<file path="config.mk">
export PLATFORM = asap7
export DESIGN_NAME = cs_mac_accumulator_flat
export DESIGN_NICKNAME = d
export VERILOG_FILES = /design/src/rtl/cs_mac_accumulator_pkg.sv /design/src/rtl/cs_mac_accumulator_if.sv /design/src/rtl/cs_mac_accumulator_csa_3to2.sv /design/src/rtl/cs_mac_accumulator.sv /design/src/flat_wrapper.sv
export SDC_FILE = /design/constraint.sdc
export NUM_CORES = 1
export LEC_CHECK = 0
export ABC_AREA = 1
export BUFFER_PORTS_ARGS = -buffer_cell BUFx2_ASAP7_75t_R
export CELL_PAD_IN_SITES_DETAIL_PLACEMENT = 2
export CELL_PAD_IN_SITES_GLOBAL_PLACEMENT = 2
export CORE_MARGIN = 2.5
export CORE_UTILIZATION = 37
export CORNER = BC
export CTS_BUF_LIST = BUFx4_ASAP7_75t_R BUFx8_ASAP7_75t_R
export DETAILED_ROUTE_END_ITERATION = 8
export PLACE_DENSITY = 0.79
export SLEW_MARGIN = 20
export SYNTH_ARGS = -nofsm -noshare
export SYNTH_HDL_FRONTEND = slang
export SYNTH_SLANG_ARGS = --single-unit
</file>
<file path="constraint.sdc">
# times in ps, capacitances in fF
create_clock -name clk -period 260 [get_ports clk]
set_input_delay 52 -clock clk [delete_from_list [all_inputs] [get_ports clk]]
set_output_delay 52 -clock clk [all_outputs]
set_load 1 [all_outputs]
</file>
<file path="src/rtl/cs_mac_accumulator_pkg.sv">
// Shared types and defaults for the carry-save MAC accumulator.
// Holds the FSM state encoding and the default datapath widths.
package cs_mac_accumulator_pkg;

    localparam int unsigned ProdWDefault = 8;
    localparam int unsigned LenWDefault  = 4;
    localparam int unsigned AccWDefault  = 12;

    typedef enum logic [1:0] {
        StIdle    = 2'b00,
        StAccum   = 2'b01,
        StResolve = 2'b10,
        StDone    = 2'b11
    } state_e;

endpackage

</file>
<file path="src/rtl/cs_mac_accumulator_if.sv">
// Control, product-stream and result-stream signals of the MAC accumulator.
// The slave modport is the accumulator; the master modport is its driver.
interface cs_mac_accumulator_if
    import cs_mac_accumulator_pkg::*;
#(
    parameter int unsigned PROD_W = ProdWDefault,
    parameter int unsigned LEN_W  = LenWDefault,
    parameter int unsigned ACC_W  = AccWDefault
);

    logic              start_i;
    logic [LEN_W-1:0]  len_i;
    logic [PROD_W-1:0] prod_i;
    logic              prod_valid_i;
    logic              prod_ready_o;
    logic [ACC_W-1:0]  sum_o;
    logic              sum_valid_o;
    logic              sum_ready_i;
    logic              busy_o;

    modport slave (
        input  start_i,
        input  len_i,
        input  prod_i,
        input  prod_valid_i,
        output prod_ready_o,
        output sum_o,
        output sum_valid_o,
        input  sum_ready_i,
        output busy_o
    );

    modport master (
        output start_i,
        output len_i,
        output prod_i,
        output prod_valid_i,
        input  prod_ready_o,
        input  sum_o,
        input  sum_valid_o,
        output sum_ready_i,
        input  busy_o
    );

endinterface

</file>
<file path="src/rtl/cs_mac_accumulator_csa_3to2.sv">
// Bitwise full-adder row: compresses (a, b, c) into a sum vector and a carry vector
// already shifted left by one; the carry out of the top bit is dropped.
module cs_mac_accumulator_csa_3to2 #(
    parameter int unsigned W = 12
) (
    input  logic [W-1:0] a_i,
    input  logic [W-1:0] b_i,
    input  logic [W-1:0] c_i,
    output logic [W-1:0] s_o,
    output logic [W-1:0] cy_o
);

    assign cy_o[0] = 1'b0;

    for (genvar i = 0; i < W; i++) begin : g_fa
        assign s_o[i] = a_i[i] ^ b_i[i] ^ c_i[i];
        if (i < W - 1) begin : g_cy
            assign cy_o[i+1] = (a_i[i] & b_i[i]) | (a_i[i] & c_i[i]) | (b_i[i] & c_i[i]);
        end
    end

endmodule

</file>
<file path="src/rtl/cs_mac_accumulator.sv">
// Dot-product accumulator: absorbs one product per cycle into a carry-save running sum,
// then resolves it with a single add and offers the result on a valid/ready handshake.
module cs_mac_accumulator
    import cs_mac_accumulator_pkg::*;
#(
    parameter int unsigned PROD_W = ProdWDefault,
    parameter int unsigned LEN_W  = LenWDefault,
    parameter int unsigned ACC_W  = AccWDefault
) (
    input  logic                  clk,
    input  logic                  rst,
    cs_mac_accumulator_if.slave   bus
);

    if (ACC_W < PROD_W + LEN_W) begin : g_bad_cfg
        $error("cs_mac_accumulator: ACC_W must be at least PROD_W + LEN_W");
    end

    state_e             state_q, state_d;
    logic [ACC_W-1:0]   s_q, s_d;
    logic [ACC_W-1:0]   c_q, c_d;
    logic [LEN_W-1:0]   rem_q, rem_d;
    logic [ACC_W-1:0]   sum_q, sum_d;
    logic [ACC_W-1:0]   prod_ext;
    logic [ACC_W-1:0]   csa_s, csa_cy;

    assign prod_ext = {{(ACC_W - PROD_W){1'b0}}, bus.prod_i};

    cs_mac_accumulator_csa_3to2 #(
        .W (ACC_W)
    ) u_csa (
        .a_i  (s_q),
        .b_i  (c_q),
        .c_i  (prod_ext),
        .s_o  (csa_s),
        .cy_o (csa_cy)
    );

    always_comb begin
        state_d = state_q;
        s_d     = s_q;
        c_d     = c_q;
        rem_d   = rem_q;
        sum_d   = sum_q;
        unique case (state_q)
            StIdle: begin
                if (bus.start_i) begin
                    if (bus.len_i != '0) begin
                        rem_d   = bus.len_i;
                        s_d     = '0;
                        c_d     = '0;
                        state_d = StAccum;
                    end else begin
                        sum_d   = '0;
                        state_d = StDone;
                    end
                end
            end
            StAccum: begin
                if (bus.prod_valid_i) begin
                    s_d   = csa_s;
                    c_d   = csa_cy;
                    rem_d = rem_q - LEN_W'(1);
                    if (rem_q == LEN_W'(1)) begin
                        state_d = StResolve;
                    end
                end
            end
            StResolve: begin
                // Cannot overflow: ACC_W covers the largest possible dot product.
                sum_d   = s_q + c_q;
                state_d = StDone;
            end
            StDone: begin
                if (bus.sum_ready_i) begin
                    state_d = StIdle;
                end
            end
            default: state_d = StIdle;
        endcase
    end

    always_ff @(posedge clk) begin
        if (rst) begin
            state_q <= StIdle;
            s_q     <= '0;
            c_q     <= '0;
            rem_q   <= '0;
            sum_q   <= '0;
        end else begin
            state_q <= state_d;
            s_q     <= s_d;
            c_q     <= c_d;
            rem_q   <= rem_d;
            sum_q   <= sum_d;
        end
    end

    assign bus.prod_ready_o = (state_q == StAccum);
    assign bus.sum_valid_o  = (state_q == StDone);
    assign bus.busy_o       = (state_q != StIdle);
    assign bus.sum_o        = sum_q;

endmodule
</file>
<file path="src/flat_wrapper.sv">
// flat-port wrapper written by rule: the top's interface ports become plain ports
module cs_mac_accumulator_flat import cs_mac_accumulator_pkg::*;
#(
    parameter int unsigned PROD_W = ProdWDefault,
    parameter int unsigned LEN_W  = LenWDefault,
    parameter int unsigned ACC_W  = AccWDefault
)
  (clk, rst, bus_start_i, bus_len_i, bus_prod_i, bus_prod_valid_i, bus_prod_ready_o, bus_sum_o, bus_sum_valid_o, bus_sum_ready_i, bus_busy_o);
  cs_mac_accumulator_if #(.PROD_W(PROD_W), .LEN_W(LEN_W), .ACC_W(ACC_W)) bus_i ();
  input  logic clk;
  input  logic rst;
  input wire logic [$bits(bus_i.start_i)-1:0] bus_start_i;
  input wire logic [$bits(bus_i.len_i)-1:0] bus_len_i;
  input wire logic [$bits(bus_i.prod_i)-1:0] bus_prod_i;
  input wire logic [$bits(bus_i.prod_valid_i)-1:0] bus_prod_valid_i;
  output wire logic [$bits(bus_i.prod_ready_o)-1:0] bus_prod_ready_o;
  output wire logic [$bits(bus_i.sum_o)-1:0] bus_sum_o;
  output wire logic [$bits(bus_i.sum_valid_o)-1:0] bus_sum_valid_o;
  input wire logic [$bits(bus_i.sum_ready_i)-1:0] bus_sum_ready_i;
  output wire logic [$bits(bus_i.busy_o)-1:0] bus_busy_o;
  assign bus_i.start_i = bus_start_i;
  assign bus_i.len_i = bus_len_i;
  assign bus_i.prod_i = bus_prod_i;
  assign bus_i.prod_valid_i = bus_prod_valid_i;
  assign bus_prod_ready_o = bus_i.prod_ready_o;
  assign bus_sum_o = bus_i.sum_o;
  assign bus_sum_valid_o = bus_i.sum_valid_o;
  assign bus_i.sum_ready_i = bus_sum_ready_i;
  assign bus_busy_o = bus_i.busy_o;
  cs_mac_accumulator #(.PROD_W(PROD_W), .LEN_W(LEN_W), .ACC_W(ACC_W)) u_core (.clk(clk), .rst(rst), .bus(bus_i));
endmodule
</file>
==> impl_metrics.yaml, run 1 <==
run_status:
  status: "completed"
placed_design:
  preCtsSetupSlack_ps: 39.16
  io_buffers: 31
  place_area_um2: 43.83
  gp_congestion: 0.5399
  dp_hpwl_um: 701.4
cts:
  numCtsBuffers: 5
  ctsResizeCount: 0
  cts_setup_buffers: 0
  cts_sinks: 41
  cts_hold_buffers: 0
  clk_pin_slew_ps: 20
  cts-root-buf: "BUFx4"
  clock_path_buffers: 2
  htree_num_levels: 2
  clk_latency_ps: 43
  cts_tree: "built"
power_and_ir_drop:
  comb_power_share_pct: 43.0
  p_leak_nw: 26.94
  ir_drop_uv: 4157
  intPower_mw: 0.5377
  netSwitchingFraction_pct: 37.61
  power_density_mw_per_mm2: 19290
  power_switching_mw: 0.3242
  clockPowerShare_pct: 18.4
  power.total_mw: 0.8620
  p_seq_share_pct: 38.6
detailed_routing:
  dr.first_iter.drc_count: 100
  wl_per_cell_um: 2.072
  m4WireLength_um: 59
  first_pass_iters: 4
  ant_nets: 0
  routed_wl_um: 887
  drc: 0
  vias: 2798
  vias_per_cell: 6.537
  wl_m3_um: 418
  wl_m2_um: 383
timing:
  slew_viol_final: 0
  maxSlewHeadroom_pct: 73.45
  hold_viol: 0
  worst_hold_slack_ps: 27.14
  period_share_pct: 86.31
  fin_ws_ps: 35.59
  fin_setup_tns_ps: 0
  fin_worst_skew_ps: 3.246
  finalSetupViolations: 0
  rsz0062_at_grt: "no"
  tightest_slew_ps: 84.97
  timing.fmax_ghz: 4.456
  period_minus_slack_ps: 224.4
global_route:
  overflow: 0
  grt_pass1_vias: 2746
  track_usage_pct: 4.500
  grt_pass1_wl_mm: 1.411
  grt_max_degree: 25
setup_path:
  critPathRequiredTime_ps: 208
  critPathCaptureType: "primary output"
  worstSetupStartpointType: "flop"
  worstPathArrival_ps: 172
  path_max_fanout: 17
  criticalPathCategory: "flop to primary output"
yosys:
  ys_types: 30
  yosys.area.top_type: "DFFHQNx1"
  ys_seq_elements: 41
  ys_seq_area_share_pct: 29.77
  syn_area_per_cell_um2: 0.1243
  syn_area_um2: 40.15
  synth_nets: 341
  netlist_top_cells_area: "DFFHQNx1, OA21x2, NAND2x1, AOI21x1, AOI211x1"
  yosysWarnings: 1
  synth_top_area_share_pct: 29.77
  syn-instance-count: 323
run:
  cap_violations: 0
layout:
  seqCellArea_um2: 11.96
  drive_above_1_share_pct: 36.72
  nFillCells: 660
  fin_area_um2: 44.69
  multiInputGateArea_um2: 24.61
  area_delta_synth_final_pct: 11.29
  final_nets: 371
  diodes: 0
floorplanning:
  core_um2: 103.6
  dieArea_um2: 237.7
  rows: 37
  initial_core_util_pct: 38.77
  die_y_um: 15.42
  num_io_pins: 32
  die_x_um: 15.42
worst_hold_path:
  hold_class: "input pin to flop"
[synth_stat cells]
master / n
INVx1: 42
AOI21x1: 20
NOR2x2: 2
OR2x2: 3
NOR3x1: 2
DFFHQNx1: 41
AND2x2: 6
INVx4: 1
INVx3: 1
NAND2x1: 35
XOR2x2: 9
BUFx6f: 4
NAND2x2: 1
AOI211x1: 13
FAx1: 1
BUFx3: 2
OA21x2: 33
OA211x2: 16
OR4x1: 3
INVx2: 3
BUFx2: 9
AND3x1: 5
XNOR2x2: 9
NOR2x1: 24
AND4x1: 1
OAI22x1: 3
OAI21x1: 15
NAND3x1: 3
AO21x1: 15
AOI22x1: 1
[worst max-delay path, stage by stage, from the launching register on]
cell,delay [ps]
DFFHQNx1,59
NOR2x2,19
BUFx3,29
BUFx2,20
[registers in the layout (all words and copies together) (netlist names)]
signal            cells
u_core.bus.sum_o     12
u_core.c_q           11
u_core.rem_q          4
u_core.s_q           12
u_core.state_q        2
[path summary, 6_finish.rpt]
check                                       start  cells past startpoint           endpoint  slack [ps]
worst max-delay path            u_core.state_q[0]                      3   bus_prod_ready_o          36
worst min-delay path              bus_sum_ready_i                      3  u_core.state_q[1]          27
worst max register to register  u_core.state_q[0]                      8      u_core.c_q[3]          39
worst min register to register     u_core.c_q[11]                      1     u_core.c_q[11]          43
[routing by layer]
| layer | vias to the layer above | share of wire, % | global-route usage [%] |
|---|---|---|---|
| M1 | 1131 | - | - |
| M2 | 1559 | 43 | 10.24 |
| M3 | 86 | 47 | 8.694 |
| M4 | 22 | 6.7 | 1.699 |
| M5 | 0 | 2.9 | 1.152 |
| M6 | 0 | 0 | 0 |
| M7 | - | 0 | 0 |
[cells in the final DEF, fill, tap and decap left out, types with 5 or more instances in the layout]
cell      Yosys  final
INVx1        42     42
DFFHQNx1     41     41
NAND2x1      35     35
OA21x2       33     33
BUFx2         9     31
NOR2x1       24     24
AOI21x1      20     20
OA211x2      16     16
OAI21x1      15     15
AO21x1       15     15
AOI211x1     13     13
XOR2x2        9      9
XNOR2x2       9      9
AND2x2        6      6
BUFx4         0      6
BUFx3         2      6
AND3x1        5      5
[cell families after synthesis]
group / synth area share [%]
buffers and inverters: 8.932
and+or+nand+nor: 20.01
xor gates and xnor gates: 7.190
DFF: 29.77
adders and majority gates: 0.5084
AOI/OAI and AO/OA: 33.59
[metrics by stage]
stage	instances	utilization, %
global route	428	43.14
global placement	420	42.31
detailed placement	420	42.31
finish	428	43.14
CTS	428	43.14
floorplan	323	-
[final cells by class]
type	count	share of cell area [%]
multi-input cells	220	55.07
clock buffers	7	1.762
well taps	74	4.829
clock inverters	1	0.1631
inverters	47	4.861
flip-flops and latches	41	26.75
repair buffers	38	6.558
[power groups by stage]
| stage | clock (mW) | combinational, mW | sequential [mW] |
|---|---|---|---|
| 3_3_place_gp | 0 | 0.368 | 0.341 |
| 6_report | 0.158 | 0.371 | 0.333 |
| 2_1_floorplan | 0 | 0.343 | 0.332 |
| 3_5_place_dp | 0 | 0.373 | 0.342 |
| 4_1_cts | 0.162 | 0.375 | 0.333 |
| 5_1_grt | 0.167 | 0.390 | 0.335 |
Note: power is estimated with default switching activity, not from simulation.
==> inputs of run 2 (changes only) <==
- clock period: 260 -> 210 ps (I/O delays scaled with it)
==> impl_metrics.yaml, run 2 (synthesized netlist as in run 1, its figures left out) <==
setup_path:
  worstSetupStartpointType: "flop"
  crit_chain: "NOR2x2, BUFx3, BUFx2"
  worstPathArrival_ps: 162
  critPathRequiredTime_ps: 168
  r2r_setup_slack_ps: 8
  worstReg2RegEnd: "u_core.bus.sum_o[7]"
  critPathCaptureType: "primary output"
  criticalPathCategory: "flop to primary output"
  path_max_fanout: 17
  reg2reg_depth: 7
  worst_path_largest_cell_delay_ps: 55
  cp_slowest_cell: "DFFHQNx2"
  rr_startpoint: "u_core.s_q[1]"
floorplanning:
  die_y_um: 15.42
  dieArea_um2: 237.7
  core_um2: 103.6
  die_x_um: 15.42
  num_io_pins: 32
  rows: 37
  initial_core_util_pct: 38.77
global_route:
  track_usage_pct: 4.410
  grt_pass1_vias: 2717
  grt_pass1_wl_mm: 1.391
  grt_max_degree: 25
  overflow: 0
detailed_routing:
  wl_per_cell_um: 1.991
  wl_m3_um: 411
  wl_m2_um: 375
  vias: 2722
  first_pass_iters: 2
  drc: 0
  ant_nets: 0
  dr.first_iter.drc_count: 30
  routed_wl_um: 858
  vias_per_cell: 6.316
  highest_layer: "M5"
  m4WireLength_um: 52
timing:
  fin_worst_skew_ps: 2.757
  hold_viol: 0
  worst_hold_slack_ps: 19.73
  period_share_pct: 96.92
  slew_viol_final: 0
  timing.fmax_ghz: 4.913
  fin_setup_tns_ps: 0
  maxSlewHeadroom_pct: 72.26
  period_minus_slack_ps: 203.5
  tightest_slew_ps: 88.77
  rsz0062_at_grt: "no"
  finalSetupViolations: 0
cts:
  htree_num_levels: 2
  clk_pin_slew_ps: 19
  numCtsBuffers: 5
  cts_sinks: 41
  cts-root-buf: "BUFx4"
  cts_hold_buffers: 0
  cts_tree: "built"
  clock_path_buffers: 2
  clk_latency_ps: 43
layout:
  final_nets: 374
  area_delta_synth_final_pct: 12.31
  drive_above_1_share_pct: 37.82
  final_common_cell: "INVx1"
  final_util_pct: 43.54
  mostFrequentLayoutCells: "INVx1, DFFHQNx1, NAND2x1, OA21x2, BUFx2"
  diodes: 0
  nFillCells: 682
  stdcell_count: 431
power_and_ir_drop:
  power_density_mw_per_mm2: 23950
  ir_drop_uv: 4434
  power.total_mw: 1.080
  p_leak_nw: 27.45
worst_hold_path:
  hold_class: "input pin to flop"
  hold_end: "u_core.state_q[1]"
  holdPathStages: 3
  min_from: "bus_sum_ready_i"
placed_design:
  gp_congestion: 0.5483
  dp_hpwl_um: 687.8
  io_buffers: 31
  dp_cells: 422
run_status:
  status: "completed"
run:
  cap_violations: 0
## run 2: critical path: cells and delay by family, from the launching register on
kind                   cells  cell delay, ps
AND/OR/NAND/NOR            1              16
flip-flops                 1              55
buffers and inverters      2              45
## run 2: stage by stage
stage / setup slack (ps) / instance area [um2]
2_1_floorplan: 18.04 / 40.15
3_3_place_gp: 15.86 / 44.06
3_5_place_dp: 12.02 / 44.06
4_1_cts: 0.7649 / 45.01
5_1_grt: 0.1220 / 45.10
6_report: 6.477 / 45.10
## run 2: final cells by class
class / count / area [um2] / area share, %
clock inverter: 1 / 0.05832 / 0.1293
clock buffer: 7 / 0.8602 / 1.908
tap: 74 / 2.158 / 4.785
inverter: 47 / 2.172 / 4.817
timing repair buffer: 41 / 3.251 / 7.210
sequential: 41 / 11.98 / 26.58
multi-input combinational: 220 / 24.61 / 54.57
## run 2: power by group
part	total, mW	internal (mW)	switching [mW]
logic	0.465	0.218	0.247
clock network	0.204	0.101	0.102
registers	0.412	0.362	0.0501
total	1.08	0.681	0.399
## run 2: layer usage
metal  track usage, %  vias to the layer above
M7                  0                        -
M6                  0                        0
M5              1.103                        0
M4              1.796                       21
M3              8.584                       70
M2              9.872                     1494
M1                  -                     1137
## run 2: repair_timing
action	4_1_cts	5_1_grt
gates resized for setup	2	0
setup buffers	0	1
endpoints found under the setup margin	1	1
## run 2: worst max-delay path by stage
stage | startpoint | endpoint | depth (start not counted)
after detailed placement | u_core.s_q[1] | u_core.bus.sum_o[7] | 7
after floorplan | u_core.state_q[0] | u_core.c_q[5] | 8
after CTS | u_core.state_q[1] | bus_prod_ready_o | 4
after global placement | u_core.s_q[1] | u_core.bus.sum_o[7] | 7
final | u_core.state_q[0] | bus_prod_ready_o | 3
after global routing | u_core.s_q[1] | u_core.bus.sum_o[7] | 7
==> inputs of run 3 (changes only) <==
- ABC_CLOCK_PERIOD_IN_PS: default -> 230
- CORE_MARGIN: 2.5 -> 1
- clock period: 210 -> 230 ps (I/O delays scaled with it)
==> impl_metrics.yaml, run 3 (synthesized netlist as in run 1, its figures left out) <==
cts:
  cts_hold_buffers: 0
  clk_latency_ps: 42
  cts_setup_buffers: 0
  cts_tree: "built"
  clock_path_buffers: 2
  cts_sinks: 41
  ctsResizeCount: 0
  htree_num_levels: 2
  cts-root-buf: "BUFx4"
  numCtsBuffers: 5
  clk_pin_slew_ps: 16
timing:
  finalSetupViolations: 0
  hold_viol: 0
  timing.fmax_ghz: 4.816
  period_share_pct: 90.28
  fin_setup_tns_ps: 0
  maxSlewHeadroom_pct: 74.85
  worst_hold_slack_ps: 23.46
  rsz0062_at_grt: "no"
  fin_worst_skew_ps: 2.448
  tightest_slew_ps: 80.49
  slew_viol_final: 0
  period_minus_slack_ps: 207.6
detailed_routing:
  routed_wl_um: 811
  ant_nets: 0
  dr.first_iter.drc_count: 64
  wl_m3_um: 398
  drc: 0
  wl_m2_um: 352
  first_pass_iters: 3
  vias: 2727
  m4WireLength_um: 44
  wl_per_cell_um: 1.877
  vias_per_cell: 6.313
setup_path:
  cp_slowest_cell: "DFFHQNx1"
  critPathRequiredTime_ps: 262
  path_depth: 7
  critPathTopFamily: "simple AND/OR/NAND/NOR gates"
  worst_path_largest_cell_delay_ps: 47
  reg2reg_depth: 7
  worstReg2RegEnd: "u_core.bus.sum_o[7]"
  criticalPathCategory: "flop to flop"
  rr_startpoint: "u_core.s_q[1]"
  crit_chain: "NOR2x1, FAx1, INVx1, NAND3x1, AND4x1, OAI21x1, AOI21x1"
  crit_end: "u_core.bus.sum_o[7]"
  critPathLaunch: "u_core.s_q[1]"
  path_max_fanout: 4
  crit_buf_inv: 1
  worstSetupStartpointType: "flop"
  critPathCaptureType: "flop"
  r2r_setup_slack_ps: 22
  worstPathArrival_ps: 239
power_and_ir_drop:
  power_density_mw_per_mm2: 21530
  p_seq_share_pct: 38.8
  clockPowerShare_pct: 17.4
  comb_power_share_pct: 43.8
  power_switching_mw: 0.3575
  intPower_mw: 0.6099
  p_leak_nw: 27.12
  netSwitchingFraction_pct: 36.95
  ir_drop_uv: 5261
layout:
  diodes: 0
  mostFrequentLayoutCells: "INVx1, DFFHQNx1, NAND2x1, OA21x2, BUFx2"
  drive_above_1_share_pct: 37.08
  nFillCells: 683
  final_nets: 374
  final_common_cell: "INVx1"
  area_delta_synth_final_pct: 11.91
global_route:
  grt_pass1_wl_mm: 1.344
  grt_pass1_vias: 2788
  overflow: 0
  grt_max_degree: 20
  track_usage_pct: 6.885
floorplanning:
  initial_core_util_pct: 37.75
  die_y_um: 12.42
  core_um2: 106.4
  dieArea_um2: 154.2
  rows: 38
  die_x_um: 12.42
  num_io_pins: 32
worst_hold_path:
  hold_class: "input pin to flop"
placed_design:
  dp_hpwl_um: 650.6
  gp_congestion: 0.5382
  io_buffers: 31
run_status:
  status: "completed"
run:
  cap_violations: 0
==> run 3: worst min-delay path by stage <==
stage	start	slack [ps]	cells past startpoint	end
after floorplan	u_core.c_q[11]	40	1	u_core.c_q[11]
after global placement	u_core.c_q[11]	42	1	u_core.c_q[11]
after detailed placement	u_core.c_q[11]	43	1	u_core.c_q[11]
after CTS	bus_sum_ready_i	22	3	u_core.state_q[1]
after global routing	bus_sum_ready_i	22	3	u_core.state_q[1]
final	bus_sum_ready_i	23	3	u_core.state_q[1]
==> run 3: worst register-to-register path, stage by stage, from the launching register on <==
cell,delay (ps)
DFFHQNx1,47
NOR2x1,24
FAx1,41
INVx1,19
NAND3x1,22
AND4x1,27
OAI21x1,9
AOI21x1,9
==> run 3: layout make-up <==
class                      count  area (um2)  share of cell area, %
clock buffer                   7      0.7873                  1.752
inverter                      47       2.172                  4.835
multi-input combinational    220       24.61                  54.77
sequential                    41       11.96                  26.61
tap                           76       2.216                  4.932
timing repair buffer          41       3.193                  7.106
==> run 3: per-stage QoR <==
step	worst slack (ps)	power [mW]	area, um2	utilization (%)	std cells
global placement	25.87	0.8053	44.15	41.50	425
detailed placement	23.35	0.8117	44.15	41.50	425
global route	12.68	1.004	44.94	42.24	432
CTS	21.72	0.9763	44.94	42.24	432
floorplan	38.04	0.7633	40.15	-	323
finish	22.36	0.9675	44.94	42.24	432
==> run 3: power by group through the flow <==
stage | registers (mW) | clock network [mW] | logic (mW)
CTS | 0.376 | 0.173 | 0.427
global route | 0.378 | 0.182 | 0.444
finish | 0.375 | 0.168 | 0.424
floorplan | 0.376 | 0 | 0.388
detailed placement | 0.386 | 0 | 0.426
global placement | 0.385 | 0 | 0.421
==> run 3: routing by layer <==
layer / share of wire (%) / global-route usage (%)
M4: 5.4 / 2.053
M2: 43 / 15.47
M5: 2.0 / 1.660
M6: 0 / 0
M7: 0 / 0
M3: 49 / 14.21
